### src/rtl/regfile_seq_pkg.sv
// rtl/regfile_seq_pkg.sv - shared opcodes, FSM states and width defaults for regfile_sequencer
package regfile_seq_pkg;

  localparam int DW_DEFAULT = 8;
  localparam int AW_DEFAULT = 3;

  localparam logic [2:0] OP_ADD  = 3'b000;
  localparam logic [2:0] OP_SUB  = 3'b001;
  localparam logic [2:0] OP_AND  = 3'b010;
  localparam logic [2:0] OP_OR   = 3'b011;
  localparam logic [2:0] OP_XOR  = 3'b100;
  localparam logic [2:0] OP_SLT  = 3'b101;
  localparam logic [2:0] OP_LDI  = 3'b110;
  localparam logic [2:0] OP_ADDI = 3'b111;

  typedef enum logic [2:0] {
    ST_INIT = 3'd0,
    ST_IDLE = 3'd1,
    ST_EXEC = 3'd2,
    ST_WB   = 3'd3,
    ST_RESP = 3'd4
  } state_e;

endpackage

### src/rtl/regfile_seq_alu.sv
// rtl/regfile_seq_alu.sv - combinational ALU for regfile_sequencer
// REGFILE_SEQ_SAT_EN: ADD/ADDI clamp high on carry, SUB clamps to zero on borrow.
module regfile_seq_alu
  import regfile_seq_pkg::*;
#(
  parameter int DW = DW_DEFAULT
) (
  input  logic [2:0]    op,
  input  logic [DW-1:0] a,
  input  logic [DW-1:0] b,
  input  logic [DW-1:0] imm,
  output logic [DW-1:0] result,
  output logic          zero,
  output logic          carry
);

  logic [DW:0] sum_ab;
  logic [DW:0] diff_ab;
  logic [DW:0] sum_ai;

  assign sum_ab  = {1'b0, a} + {1'b0, b};
  assign diff_ab = {1'b0, a} - {1'b0, b};
  assign sum_ai  = {1'b0, a} + {1'b0, imm};

  // carry always reports the raw carry/borrow, even when the result is clamped
  always_comb begin
    result = '0;
    carry  = 1'b0;
    case (op)
      OP_ADD: begin
        result = sum_ab[DW-1:0];
        carry  = sum_ab[DW];
`ifdef REGFILE_SEQ_SAT_EN
        if (sum_ab[DW]) result = '1;
`endif
      end
      OP_SUB: begin
        result = diff_ab[DW-1:0];
        carry  = diff_ab[DW];
`ifdef REGFILE_SEQ_SAT_EN
        if (diff_ab[DW]) result = '0;
`endif
      end
      OP_AND:  result = a & b;
      OP_OR:   result = a | b;
      OP_XOR:  result = a ^ b;
      OP_SLT:  result = {{(DW-1){1'b0}}, (a < b)};
      OP_LDI:  result = imm;
      OP_ADDI: begin
        result = sum_ai[DW-1:0];
        carry  = sum_ai[DW];
`ifdef REGFILE_SEQ_SAT_EN
        if (sum_ai[DW]) result = '1;
`endif
      end
      default: result = '0;
    endcase
  end

  assign zero = (result == '0);

endmodule

### src/rtl/regfile_sequencer.sv
// rtl/regfile_sequencer.sv - instruction sequencer driving the 8x8 register file
// Optional ALU saturation selected by REGFILE_SEQ_SAT_EN.
module regfile_sequencer
  import regfile_seq_pkg::*;
#(
  parameter int DW = DW_DEFAULT,
  parameter int AW = AW_DEFAULT
) (
  input  logic          Clk,
  input  logic          Rst,
  input  logic          in_valid,
  output logic          in_ready,
  input  logic [2:0]    op,
  input  logic [AW-1:0] rd,
  input  logic [AW-1:0] rs,
  input  logic [AW-1:0] rt,
  input  logic [DW-1:0] imm,
  output logic          WEN,
  output logic [AW-1:0] RW,
  output logic [DW-1:0] busW,
  output logic [AW-1:0] RX,
  output logic [AW-1:0] RY,
  input  logic [DW-1:0] busX,
  input  logic [DW-1:0] busY,
  output logic          out_valid,
  input  logic          out_ready,
  output logic [DW-1:0] out_data,
  output logic          out_zero,
  output logic          out_carry
);

  state_e        state_q, state_d;
  logic [2:0]    op_q;
  logic [AW-1:0] rd_q, rs_q, rt_q;
  logic [DW-1:0] imm_q;
  logic [DW-1:0] result_q;
  logic          zero_q, carry_q;
  logic          in_ready_q, in_ready_d;
  logic          wen_q, wen_d;
  logic          out_valid_q, out_valid_d;
  logic          capture_en, result_en;

  logic [DW-1:0] alu_result;
  logic          alu_zero, alu_carry;

  regfile_seq_alu #(.DW(DW)) u_alu (
    .op     (op_q),
    .a      (busX),
    .b      (busY),
    .imm    (imm_q),
    .result (alu_result),
    .zero   (alu_zero),
    .carry  (alu_carry)
  );

  always_comb begin
    state_d    = state_q;
    capture_en = 1'b0;
    result_en  = 1'b0;
    case (state_q)
      ST_INIT: state_d = ST_IDLE;
      ST_IDLE: begin
        if (in_valid) begin
          state_d    = ST_EXEC;
          capture_en = 1'b1;
        end
      end
      ST_EXEC: begin
        state_d   = ST_WB;
        result_en = 1'b1;
      end
      ST_WB:   state_d = ST_RESP;
      ST_RESP: if (out_ready) state_d = ST_IDLE;
      default: state_d = ST_INIT;
    endcase
    // outputs are decoded from the next state so they register alongside it
    in_ready_d  = (state_d == ST_IDLE);
    out_valid_d = (state_d == ST_RESP);
    wen_d       = (state_d == ST_WB) && (rd_q != '0);
  end

  always_ff @(posedge Clk or posedge Rst) begin
    if (Rst) begin
      state_q     <= ST_INIT;
      op_q        <= '0;
      rd_q        <= '0;
      rs_q        <= '0;
      rt_q        <= '0;
      imm_q       <= '0;
      result_q    <= '0;
      zero_q      <= 1'b0;
      carry_q     <= 1'b0;
      in_ready_q  <= 1'b0;
      wen_q       <= 1'b0;
      out_valid_q <= 1'b0;
    end else begin
      state_q     <= state_d;
      in_ready_q  <= in_ready_d;
      wen_q       <= wen_d;
      out_valid_q <= out_valid_d;
      if (capture_en) begin
        op_q  <= op;
        rd_q  <= rd;
        rs_q  <= rs;
        rt_q  <= rt;
        imm_q <= imm;
      end
      if (result_en) begin
        result_q <= alu_result;
        zero_q   <= alu_zero;
        carry_q  <= alu_carry;
      end
    end
  end

  // read/write addresses only change at accept, so they hold between instructions
  assign RX        = rs_q;
  assign RY        = rt_q;
  assign RW        = rd_q;
  assign WEN       = wen_q;
  assign busW      = result_q;
  assign in_ready  = in_ready_q;
  assign out_valid = out_valid_q;
  assign out_data  = result_q;
  assign out_zero  = zero_q;
  assign out_carry = carry_q;

endmodule

### config.mk
export PLATFORM = ihp-sg13g2
export DESIGN_NAME = regfile_sequencer
export DESIGN_NICKNAME = d
export VERILOG_FILES = /design/src/rtl/regfile_seq_pkg.sv /design/src/rtl/regfile_seq_alu.sv /design/src/rtl/regfile_sequencer.sv
export SDC_FILE = /design/constraint.sdc
export NUM_CORES = 1
export LEC_CHECK = 0
export ABC_CLOCK_PERIOD_IN_PS = 1700
export BUFFER_PORTS_ARGS = -buffer_cell sg13g2_buf_2
export CAP_MARGIN = 0
export CORE_MARGIN = 25
export CORE_UTILIZATION = 35
export DETAILED_ROUTE_END_ITERATION = 7
export PLACE_DENSITY = 0.54
export SYNTH_ARGS = -nofsm -noshare
export SYNTH_HDL_FRONTEND = slang
export SYNTH_HIERARCHICAL = 1
export SYNTH_SLANG_ARGS = --single-unit
### constraint.sdc
create_clock -name Clk -period 1.7 [get_ports Clk]
set_input_delay 0.085 -clock Clk [delete_from_list [all_inputs] [get_ports Clk]]
set_output_delay 0.085 -clock Clk [all_outputs]
set_load 0.01 [all_outputs]
# Word level (Yosys, flattened, before mapping)
# Cells that the tools add are included.
[totals]
register_bits = 36
word_cells = 46
output_inout_bits = 30
[op_classes]
muxes = 8
n_reduce_logical = 5
order_cmp = 1
eq_ne = 14
add_sub_neg = 3
n_bitwise = 3
[ops]
columns = ["cell", "count"]
rows = [
  ["$pmux W8 S8", 1],
  ["$add A8 B8 Y9", 2],
  ["$eq A3 B3 Y1 const B", 6],
  ["$eq A3 B2 Y1 const B", 5],
  ["$pmux W3 S5", 1],
  ["$eq A3 B1 Y1 const B", 3],
  ["$sub A8 B8 Y9", 1],
  ["$and A8 B8 Y8", 1],
  ["$logic_not A8 Y1", 1],
  ["$lt A8 B8 Y1", 1],
  ["$or A8 B8 Y8", 1],
  ["$xor A8 B8 Y8", 1],
  ["$logic_not A3 Y1", 2],
  ["$mux W3", 2],
  ["$mux W1", 3],
  ["$pmux W1 S3", 1],
  ["$reduce_bool A3 Y1", 1],
  ["$logic_and A1 B1 Y1", 1],
]

# Longest topological paths before layout
# Gate-level depths: netlist (run 1).
[depth]
word_depth = 4
mapped_depth = 11

# Cells and area by module
# The synthesis (run 1) kept the hierarchy.
[modules_own_cells]
columns = ["module", "n_inst", "area_each_um2", "cells_per_inst"]
rows = [
  ["regfile_seq_alu", 1, 3036.8, 301],
  ["regfile_sequencer", 1, 2567.4, 96],
]

# Worst setup path after synthesis (run 1)
# Ideal clock, no wire load.
[synth_timing]
kind = "flip-flop to flip-flop"
start = "register imm_q[2]"
end = "register zero_q (netlist: out_zero)"
path_buffers = 0
slack_ns = 0.172
stages_incl_launch_ff = 10
t_arrival_ns = 1.410
synth_period_minus_slack_ns = 1.528
setup_ns = 0.118
path_cell_list = "dfrbpq_1 > a21oi_1 > a221oi_1 > or4_2 > a21oi_2 > or4_1 > nand2_1 > or4_1 > nor4_2 > mux2_1"
[synth_via]
elab_chain_len = 3
[synth_rtl]
columns = ["item", "line", "source"]
rows = [
  ["start, declared", "regfile_sequencer.sv:35", "logic [DW-1:0] imm_q;"],
  ["start signal, assigned", "regfile_sequencer.sv:106", "imm_q <= imm;"],
  ["$add A8 B8 Y9", "regfile_seq_alu.sv:23", "assign sum_ai = {1'b0, a} + {1'b0, imm};"],
  ["$pmux W8 S8 (*)", "regfile_seq_alu.sv:29", "case (op)"],
  ["$logic_not A8 Y1 (*)", "regfile_seq_alu.sv:60", "assign zero = (result == '0);"],
  ["named net alu_zero", "regfile_sequencer.sv:44", "logic alu_zero, alu_carry;"],
  ["end signal, assigned", "regfile_sequencer.sv:110", "zero_q <= alu_zero;"],
  ["end, declared", "regfile_sequencer.sv:37", "logic zero_q, carry_q;"],
]
# Mark *: on every way through the listed nets, which the timed path passes. The rest lies on a longest branch.
# A chain may end at the register's enable or synchronous reset.

# Worst setup path after layout (run 1)
# Ends and elaborated chain as after synthesis.

==> summary.txt, run 1 <==
Outcome
  – Outcome: complete, no violations

Setup path
  – Bufs and invs on worst path: 1
  – Crit start category: register
  – Crit Path Max Fanout: 5
  – WP data required: 1.81 ns
  – CP arrival: 1.72 ns
  – CP max stage cell: or4_2
  – CP dominant cell by count: nand4_1
  – Worst Setup SP: imm_q[2]$_DFFE_PP0P_
  – Worst r2r src: imm_q[2]$_DFFE_PP0P_
  – Largest stage delay, worst path: 0.28 ns
  – Ordered cell list for the critical path: a21oi_2 -> a221oi_1 -> buf_2 -> or4_2 -> a21o_1 -> nand4_1 -> nand4_1 -> or4_1 -> nor4_2 -> mux2_1
  – CP endpoint kind: register
  – Crit path kind: reg2reg
  – Top Family by Delay on Critical Path: simple AND/OR/NAND/NOR gates

Cells and area
  – Nets: 542
  – Share of layout cells above drive strength 1: 20.2%
  – Antenna diodes: 0
  – Syn-to-layout area delta: 15.5%
  – Design area: 6480 µm²

STA
  – Max-fanout violation count: 0
  – Max-slew violations: 0
  – Fin crit share: 95.1%
  – Peak Freq: 618 MHz
  – Tightest Pin Transition: 0.250 ns
  – Endpoints failing hold: 0
  – Setup_tns: 0 ns
  – Min Clock Period, post-route: 1.62 ns
  – Worst clock skew: 0.00386 ns
  – RSZ-0062 raised after global routing: true
  – Setup violators final: 0
  – Slew margin rel.: 90.0%

GRT
  – Antenna violations before repair: 0
  – Overall Global Routing Usage: 5.73%
  – Overflow left after global routing: 0
  – Pin count of the biggest net entering global routing: 9
  – Global-route wire length before repair: 20.9 mm
  – Vias in the first global route: 3,237

Yosys
  – Largest family of logic cells by synthesized area: simple AND/OR/NAND/NOR gates
  – Post-synthesis mux area share: 11.7%
  – Synth area leaders: dfrbpq_1, mux2_1, o21ai_1
  – Syn avg cell area: 14.1 µm²
  – Post-Syn Instances: 397
  – Syn nets: 437
  – Cell with the most instances after synthesis: o21ai_1
  – Top_reg_cell synth: dfrbpq_1
  – Post-synthesis cell type count: 36
  – #FFs+latches synth: 35
  – Compound-cell area share of the yosys netlist: 20.4%
  – Ys Warns: 4
  – Most frequent cells after synthesis: o21ai_1, nor2_1, mux2_1
  – Post-synth top area share: 30.6%
  – Post-synthesis simple-gate area fraction: 22.3%
  – Xor and xnor area share after synthesis: 5.70%
  – Yosys top cell by area: dfrbpq_1
  – Post-synthesis sequential area ratio: 30.6%
  – Synthesized area: 5600 µm²

Die
  – # IOs: 70
  – Starting Density: 35.7%
  – Die span in x: 177 µm
  – Tap cells: 0
  – Die Span Y: 177 µm
  – Die area: 31,200 µm²
  – Core area: 15,700 µm²
  – Cell row count: 33

Drt
  – Via count: 3,078
  – WL/cell: 26.2 µm
  – Drt first pass iters: 4
  – Metal3 WL: 5.58 mm
  – DR WL Metal4: 149 µm
  – Drt total wl: 13.2 mm
  – WL Metal2: 7.48 mm
  – 1st-iter DRT viols: 124
  – Vias per cell: 6.10
  – Routed Antenna Nets: 0
  – DRC viols: 0

Placed design
  – Gp weighted congestion: 0.491
  – Final HPWL DP: 11.0 mm
  – IO Port Bufs: 69
  – Placement Cell Area: 6270 µm²

CTS
  – Clock-pin transition on the worst setup and hold timing paths: 0.04 ns
  – CTS tree: built
  – Worst skew pair latency: 0.22 ns
  – Clock buffer depth: 2
  – Num CTS Buffers: 9
  – # hold bufs at CTS: 0
  – CTS sink count: 35
  – H-tree depth: 3
  – Clk root buf: buf_4

Power and ir drop
  – Worst-case vdd ir drop: 8140 µV
  – Leak: 603 nW
  – PD cells: 705 nW/µm²

Min path
  – Hold path start: rd[1]
  – Class of the worst hold path: in2reg

Flow run
  – Number of max-cap violations: 0
==> metal layers <==
metal	vias to the layer above	global-route usage (%)	share of wire (%)
Metal3	37	8.97	42
Metal1	1638	-	-
Metal5	-	0	0
Metal2	1403	14.6	57
Metal4	0	0	1.1
==> layout make-up <==
cell class	instances	area, µm²
clock buffer	9	131
clock inverter	5	27.2
fill	1024	9210
inverter	23	131
multi-input combinational	308	3370
sequential	35	1720
timing repair buffer	125	1100
==> worst paths after layout <==
kind | slack, ns | cells past startpoint | to
hold / removal | 0.05 | 2 | RW[1]$_DFFE_PP0P_
max in group asynchronous | 1.05 | 4 | imm_q[6]$_DFFE_PP0P_
min in group asynchronous | 0.21 | 2 | state_q[0]$_DFF_PP0_
hold reg to reg | 0.32 | 1 | RY[1]$_DFFE_PP0P_
setup / recovery | 0.08 | 10 | out_zero$_DFFE_PP0P_
setup reg to reg | 0.08 | 10 | out_zero$_DFFE_PP0P_
==> cells by family after synthesis <==
kind of cell	Yosys count
AND/OR/NAND/NOR	141
AO/OA/AOI/OAI	109
buffers and inverters	54
multiplexers	36
flip-flops	35
XOR/XNOR	22
==> cells in the final DEF (no fill, tap or decap), drive strengths merged, types with 5 or more instances in the layout <==
cell type / instances
a21o: 7
a21oi: 27
a221oi: 16
a22oi: 14
and2: 5
buf: 134
dfrbpq: 35
inv: 28
mux2: 36
nand2: 29
nand2b: 6
nand3: 9
nor2: 37
nor2b: 15
nor3: 13
o21ai: 45
or2: 9
or4: 5
xnor2: 13
xor2: 9
==> power breakdown <==
group	switching [mW]	internal (mW)
registers	0.240	1.67
clock network	0.193	0.203
logic	1.16	1.10
==> worst reg2reg max path, stage by stage (launching register included) <==
cell and delay [ns]:
dfrbpq_2 0.21, a21oi_2 0.10, a221oi_1 0.09, buf_2 0.11, or4_2 0.28, a21o_1 0.14, nand4_1 0.05, nand4_1 0.14
or4_1 0.20, nor4_2 0.09, mux2_1 0.11
==> flip-flops by register name, summed over array words and instances, names as in the netlist <==
signal / count
RX: 3
state_q: 2
imm_q: 8
in_ready: 1
RW: 3
WEN: 1
out_valid: 1
RY: 3
out_zero: 1
out_carry: 1
op_q: 3
busW: 8
==> metrics by stage <==
stage	hold WS (ns)	utilization, %	instances	setup slack (ns)	total power, mW
after detailed placement	0.279	39.9	486	0.0303	4.16
after global routing	0.0357	41.3	505	-0.0235	4.90
after CTS	0.0458	41.0	500	0.0394	4.57
final	0.0549	41.3	505	0.0832	4.56
after floorplan	0.216	-	397	0.172	3.39
after global placement	0.277	39.9	486	0.0473	4.13
==> what timing repair did <==
action,in CTS,in global routing
setup buffers,0,5
setup endpoints to repair,0,2
gates resized for setup,0,4
Power figures use the tool's default switching activity.
==> run 2, diff against run 1 <==
--- a/config.mk
+++ b/config.mk
@@ -5,7 +5,7 @@
 export SDC_FILE = /design/constraint.sdc
 export NUM_CORES = 1
 export LEC_CHECK = 0
-export ABC_CLOCK_PERIOD_IN_PS = 1700
+export ABC_CLOCK_PERIOD_IN_PS = 2000
 export BUFFER_PORTS_ARGS = -buffer_cell sg13g2_buf_2
 export CAP_MARGIN = 0
 export CORE_MARGIN = 25
==> constraint.sdc (replaced) <==
create_clock -name Clk -period 2 [get_ports Clk]
set_input_delay 0.1 -clock Clk [delete_from_list [all_inputs] [get_ports Clk]]
set_output_delay 0.1 -clock Clk [all_outputs]
set_load 0.01 [all_outputs]
==> run 2 against run 1 <==
- hold slack better by 0.014 ns
- flip-flop and latch count unchanged
- sequential power down 15%
- critical endpoint unchanged
- largest cell class unchanged
- clock power down 15%
- critical path type unchanged
- utilization down 1.4 points
==> summary.txt, run 2 (synthesis gave the netlist of run 1 again) <==
Outcome
  – Outcome: complete, no violations

STA
  – Min Clock Period, post-route: 1.72 ns
  – Worst clock skew: 0.00278 ns
  – Endpoints failing hold: 0
  – Max-fanout violation count: 0
  – Setup violators final: 0
  – Worst setup margin: 0.276 ns
  – Max-slew violations: 0
  – Tightest Pin Transition: 0.278 ns
  – Fin crit share: 86.2%
  – Peak Freq: 580 MHz
  – Slew margin rel.: 88.9%
  – Fin Hold WS: 0.0688 ns
  – Setup_tns: 0 ns
  – RSZ-0062 raised after global routing: false

CTS
  – CTS tree: built
  – # hold bufs at CTS: 0
  – Number of setup buffers added after CTS: 0
  – Clk root buf: buf_4
  – Clock-pin transition on the worst setup and hold timing paths: 0.04 ns
  – H-tree depth: 3
  – Worst skew pair latency: 0.22 ns
  – Num CTS Buffers: 9
  – CTS sink count: 35
  – CTS resizes: 0
  – Clock buffer depth: 2

Setup path
  – R2r worst-path depth: 9
  – Crit path kind: reg2reg
  – CP arrival: 1.83 ns
  – Largest stage delay, worst path: 0.25 ns
  – Crit Path Max Fanout: 6
  – WP data required: 2.10 ns
  – CP max stage cell: dfrbpq_1
  – Ordered cell list for the critical path: nand3_1 -> a221oi_1 -> or4_2 -> a21oi_2 -> nor3_1 -> nor4_1 -> or4_1 -> nor4_2 -> mux2_1
  – Crit start category: register
  – CP endpoint kind: register

Drt
  – Drt total wl: 12.8 mm
  – 1st-iter DRT viols: 139
  – DRC viols: 0
  – WL/cell: 26.4 µm
  – Via count: 2,983
  – WL Metal2: 7.17 mm
  – DR WL Metal4: 105 µm
  – Drt first pass iters: 4
  – Vias per cell: 6.16
  – Routed Antenna Nets: 0
  – Metal3 WL: 5.50 mm

Cells and area
  – Leading cell type in the layout, fill and taps excluded: buf_2
  – Nets: 521
  – Commonest cells after routing, fill and taps aside: buf_2, o21ai_1, nor2_1, mux2_1, dfrbpq_1
  – Share of layout cells above drive strength 1: 18.8%
  – Syn-to-layout area delta: 11.5%
  – Final Util: 39.8%
  – Antenna diodes: 0

Power and ir drop
  – Power Internal: 2.43 mW
  – Switch share: 34.9%
  – Clock power frac: 9.0%
  – Pwr Total: 3.73 mW
  – Worst-case vdd ir drop: 10,700 µV
  – PD cells: 597 nW/µm²
  – Reported net switching power: 1.30 mW
  – Leak: 610 nW
  – Comb power frac: 47.4%
  – Flop pwr share: 43.6%

GRT
  – Overflow left after global routing: 0
  – Pin count of the biggest net entering global routing: 9
  – Vias in the first global route: 3,132
  – Antenna violations before repair: 0
  – Global-route wire length before repair: 19.8 mm
  – Overall Global Routing Usage: 5.44%

Placed design
  – Final HPWL DP: 10.6 mm
  – Pre-CTS setup slack: 0.265 ns
  – IO Port Bufs: 69
  – Gp weighted congestion: 0.493

Die
  – Die Span Y: 177 µm
  – Starting Density: 35.7%
  – Die area: 31,200 µm²
  – Tap cells: 0
  – # IOs: 70
  – Cell row count: 33
  – Core area: 15,700 µm²
  – Die span in x: 177 µm

Min path
  – Hold Crit Depth: 2
  – Class of the worst hold path: in2reg

Flow run
  – Number of max-cap violations: 0
run 2: cell type report:
cell class | count | area (µm²)
timing repair buffer | 104 | 882
fill | 1044 | 9440
inverter | 23 | 131
clock inverter | 5 | 27.2
clock buffer | 9 | 131
sequential | 35 | 1710
multi-input combinational | 308 | 3370
run 2: worst paths after layout:
path	from	to	slack, ns
max in group asynchronous	Rst	imm_q[6]$_DFFE_PP0P_	1.34
max	imm_q[0]$_DFFE_PP0P_	out_zero$_DFFE_PP0P_	0.28
min	rs[1]	RX[1]$_DFFE_PP0P_	0.07
min in group asynchronous	Rst	state_q[0]$_DFF_PP0_	0.16
min reg2reg	RY[1]$_DFFE_PP0P_	RY[1]$_DFFE_PP0P_	0.32
max reg2reg	imm_q[0]$_DFFE_PP0P_	out_zero$_DFFE_PP0P_	0.28
run 2: per-stage QoR:
stage          area, µm²  instances
3_5_place_dp        6090        470
4_1_cts             6250        484
3_3_place_gp        6090        470
5_1_grt             6250        484
2_1_floorplan       5600        397
6_report            6250        484
run 2: worst max-delay path, delay by kind of cell (launching register included):
kind / cells / cell delay (ns)
muxes: 1 / 0.12
AOI/OAI and AO/OA: 2 / 0.34
and+or+nand+nor: 6 / 0.91
DFF: 1 / 0.25
run 2: routing by layer:
layer | part of all wire [%] | up-vias | track usage, %
Metal3 | 43 | 28 | 8.77
Metal4 | 0.82 | 0 | 0
Metal5 | 0 | - | 0
Metal2 | 56 | 1362 | 13.5
Metal1 | - | 1593 | -
run 2: power by group through the flow:
stage	Clock (mW)	Combinational, mW	Sequential (mW)
5_1_grt	0.372	1.95	1.68
3_5_place_dp	0	1.78	1.65
3_3_place_gp	0	1.77	1.64
4_1_cts	0.344	1.79	1.64
6_report	0.336	1.77	1.63
2_1_floorplan	0	1.26	1.62
==> run 3, diff against run 2 <==
--- a/config.mk
+++ b/config.mk
@@ -5,13 +5,14 @@
 export SDC_FILE = /design/constraint.sdc
 export NUM_CORES = 1
 export LEC_CHECK = 0
-export ABC_CLOCK_PERIOD_IN_PS = 2000
-export BUFFER_PORTS_ARGS = -buffer_cell sg13g2_buf_2
+export ABC_AREA = 1
+export ABC_CLOCK_PERIOD_IN_PS = 1600
 export CAP_MARGIN = 0
 export CORE_MARGIN = 25
 export CORE_UTILIZATION = 35
 export DETAILED_ROUTE_END_ITERATION = 7
-export PLACE_DENSITY = 0.54
+export DONT_BUFFER_PORTS = 1
+export PLACE_DENSITY = 0.5
 export SYNTH_ARGS = -nofsm -noshare
 export SYNTH_HDL_FRONTEND = slang
 export SYNTH_HIERARCHICAL = 1
==> constraint.sdc (replaced) <==
create_clock -name Clk -period 1.6 [get_ports Clk]
set_input_delay 0.08 -clock Clk [delete_from_list [all_inputs] [get_ports Clk]]
set_output_delay 0.08 -clock Clk [all_outputs]
set_load 0.01 [all_outputs]
==> run 3 against run 2 <==
- combinational power down 5%
- clock skew is essentially flat
- first-iteration DRC count shrank 7.9%
- global-route usage barely moved
- critical path depth rose by 9
- die area down 12%
- routed wire length decreased by 17%
- clock power up 26%
- utilization is 5.0 points higher
- count of clock-buffer cells in the layout unchanged
- largest cell class unchanged
==> summary.txt, run 3 <==
Outcome
  – Outcome: complete, no violations

Yosys
  – Syn avg cell area: 11.8 µm²
  – Post-Syn Instances: 396
  – #FFs+latches synth: 35
  – Cell with the most instances after synthesis: nand2_1
  – Post-synthesis sequential area ratio: 36.7%
  – Top_reg_cell synth: dfrbpq_1
  – Ys Warns: 4
  – Yosys top cell by area: dfrbpq_1
  – Post-synth top area share: 36.7%
  – Synthesized area: 4670 µm²
  – Syn nets: 436
  – Post-synthesis cell type count: 26
  – Synth area leaders: dfrbpq_1, nand2_1, nand3_1
  – Most frequent cells after synthesis: nand2_1, inv_1, nand3_1

CTS
  – Clk root buf: buf_4
  – Clock-pin transition on the worst setup and hold timing paths: 0.04 ns
  – CTS sink count: 35
  – CTS tree: built
  – Clock buffer depth: 2
  – Worst skew pair latency: 0.23 ns
  – Num CTS Buffers: 9
  – H-tree depth: 3

Cells and area
  – Share of layout cells above drive strength 1: 11.7%
  – Commonest cells after routing, fill and taps aside: nand2_1, inv_1, nand3_1, buf_1, dlygate4sd3_1
  – Syn-to-layout area delta: 24.8%
  – Fillers: 838
  – Antenna diodes: 0
  – Final Util: 44.8%
  – Nets: 525
  – Leading cell type in the layout, fill and taps excluded: nand2_1
  – Design area: 5830 µm²

Die
  – Die area: 27,400 µm²
  – Tap cells: 0
  – Starting Density: 35.9%
  – Core area: 13,000 µm²
  – Die span in x: 166 µm
  – # IOs: 70
  – Die Span Y: 166 µm
  – Cell row count: 30

Flow run
  – Number of max-cap violations: 0

Drt
  – 1st-iter DRT viols: 128
  – Drt first pass iters: 4
  – Drt total wl: 10.7 mm
  – DRC viols: 0
  – Via count: 2,596
  – Routed Antenna Nets: 0
  – Vias per cell: 5.32
  – WL/cell: 21.8 µm

Placed design
  – Gp weighted congestion: 0.516
  – Placement Cell Area: 4860 µm²
  – Final HPWL DP: 8.52 mm
  – Pre-CTS setup slack: 0.0237 ns
  – IO Port Bufs: 0

STA
  – Worst setup margin: 0.0973 ns
  – Max-fanout violation count: 0
  – RSZ-0062 raised after global routing: true
  – Tightest Pin Transition: 0.251 ns
  – Fin crit share: 93.9%
  – Setup violators final: 0
  – Setup_tns: 0 ns
  – Peak Freq: 665 MHz
  – Max-slew violations: 0
  – Worst clock skew: 0.00284 ns
  – Endpoints failing hold: 0
  – Min Clock Period, post-route: 1.50 ns
  – Slew margin rel.: 90.0%

GRT
  – Overall Global Routing Usage: 5.48%
  – Antenna violations before repair: 0
  – Global-route wire length before repair: 16.8 mm
  – Vias in the first global route: 2,697
  – Overflow left after global routing: 0
  – Pin count of the biggest net entering global routing: 23

Setup path
  – Largest stage delay, worst path: 0.19 ns
  – CP arrival: 1.61 ns
  – CP dominant cell by count: nand2_2
  – Crit Path Max Fanout: 3
  – Crit start category: register
  – FF-to-FF setup slack: 0.1 ns
  – Top Family by Delay on Critical Path: simple AND/OR/NAND/NOR gates
  – Ordered cell list for the critical path: nand2_2 -> inv_2 -> a21oi_2 -> nand2_2 -> nand3_1 -> nand3_1 -> nand3_1 -> nand2_2 -> nand2_2 -> nand2_2 -> inv_2 -> nor2_2 -> nor2_2 -> nor2b_2 -> nand3_1 -> nor2_1 -> inv_1 -> o21ai_1
  – CP endpoint kind: register
  – WP data required: 1.70 ns
  – Bufs and invs on worst path: 3
  – CP max stage cell: dfrbpq_2
  – Crit path kind: reg2reg

Power and ir drop
  – PD cells: 713 nW/µm²
  – Leak: 476 nW
  – Worst-case vdd ir drop: 8160 µV
  – Pwr Total: 4.15 mW

Min path
  – Class of the worst hold path: in2reg
[run 3: cells by family (layout without fill, tap and decap cells)]
| logic type | count (synthesis) | count (layout) | share of synthesized area (%) |
|---|---|---|---|
| XOR/XNOR | 10 | 10 | 3.11 |
| buffers and inverters | 72 | 164 | 9.29 |
| AO/OA/AOI/OAI | 46 | 46 | 9.59 |
| AND/OR/NAND/NOR | 233 | 233 | 41.3 |
| flip-flops | 35 | 35 | 36.7 |
[run 3: metal layers]
| layer | vias up | track usage [%] | routed length, µm |
|---|---|---|---|
| Metal3 | 18 | 9.16 | 4830 |
| Metal5 | - | 0 | 0 |
| Metal1 | 1472 | - | - |
| Metal2 | 1106 | 13.2 | 5660 |
| Metal4 | 0 | 0.0169 | 169 |
[run 3: path summary, 6_finish.rpt]
| kind | endpoint | cells past startpoint | startpoint |
|---|---|---|---|
| max | out_zero$_DFFE_PP0P_ | 18 | imm_q[0]$_DFFE_PP0P_ |
| min | state_q[0]$_DFF_PP0_ | 3 | in_valid |
| max reg2reg | out_zero$_DFFE_PP0P_ | 18 | imm_q[0]$_DFFE_PP0P_ |
| min reg2reg | op_q[0]$_DFFE_PP0P_ | 2 | op_q[0]$_DFFE_PP0P_ |
| max in group asynchronous | imm_q[0]$_DFFE_PP0P_ | 3 | Rst |
| min in group asynchronous | imm_q[7]$_DFFE_PP0P_ | 1 | Rst |
[run 3: metrics by stage]
| stage | hold WS [ns] | std cells |
|---|---|---|
| after floorplan | 0.187 | 396 |
| after global placement | 0.190 | 423 |
| after detailed placement | 0.192 | 423 |
| after CTS | 0.0425 | 478 |
| after global routing | 0.0483 | 488 |
| final | 0.0439 | 488 |
[run 3: worst register-to-register path, stage by stage (launching register included)]
cell and delay, ns:
dfrbpq_2 0.19, nand2_2 0.06, inv_2 0.05, a21oi_2 0.07, nand2_2 0.04, nand3_1 0.12
nand3_1 0.09, nand3_1 0.12, nand2_2 0.08, nand2_2 0.08, nand2_2 0.05, inv_2 0.03
nor2_2 0.05, nor2_2 0.04, nor2b_2 0.04, nand3_1 0.08, nor2_1 0.08, inv_1 0.04
o21ai_1 0.07
[run 3: area by class of cell]
cell class	instances	area, µm²	share of cell area (%)
sequential	35	1720	29.5
clock inverter	5	27.2	0.467
inverter	56	316	5.42
multi-input combinational	289	2570	44.1
clock buffer	9	131	2.24
timing repair buffer	94	1060	18.2
[run 3: power breakdown]
part	switching, mW	total (mW)	internal (mW)
Combinational	0.912	1.68	0.764
Clock	0.208	0.424	0.215
Sequential	0.297	2.05	1.76
Total	1.42	4.15	2.74
[run 3: what timing repair did]
action	CTS	global route
setup buffers	0	10
endpoints found under the hold margin	21	0
hold buffers	41	0
setup endpoints to repair	0	8
gates resized for setup	0	23
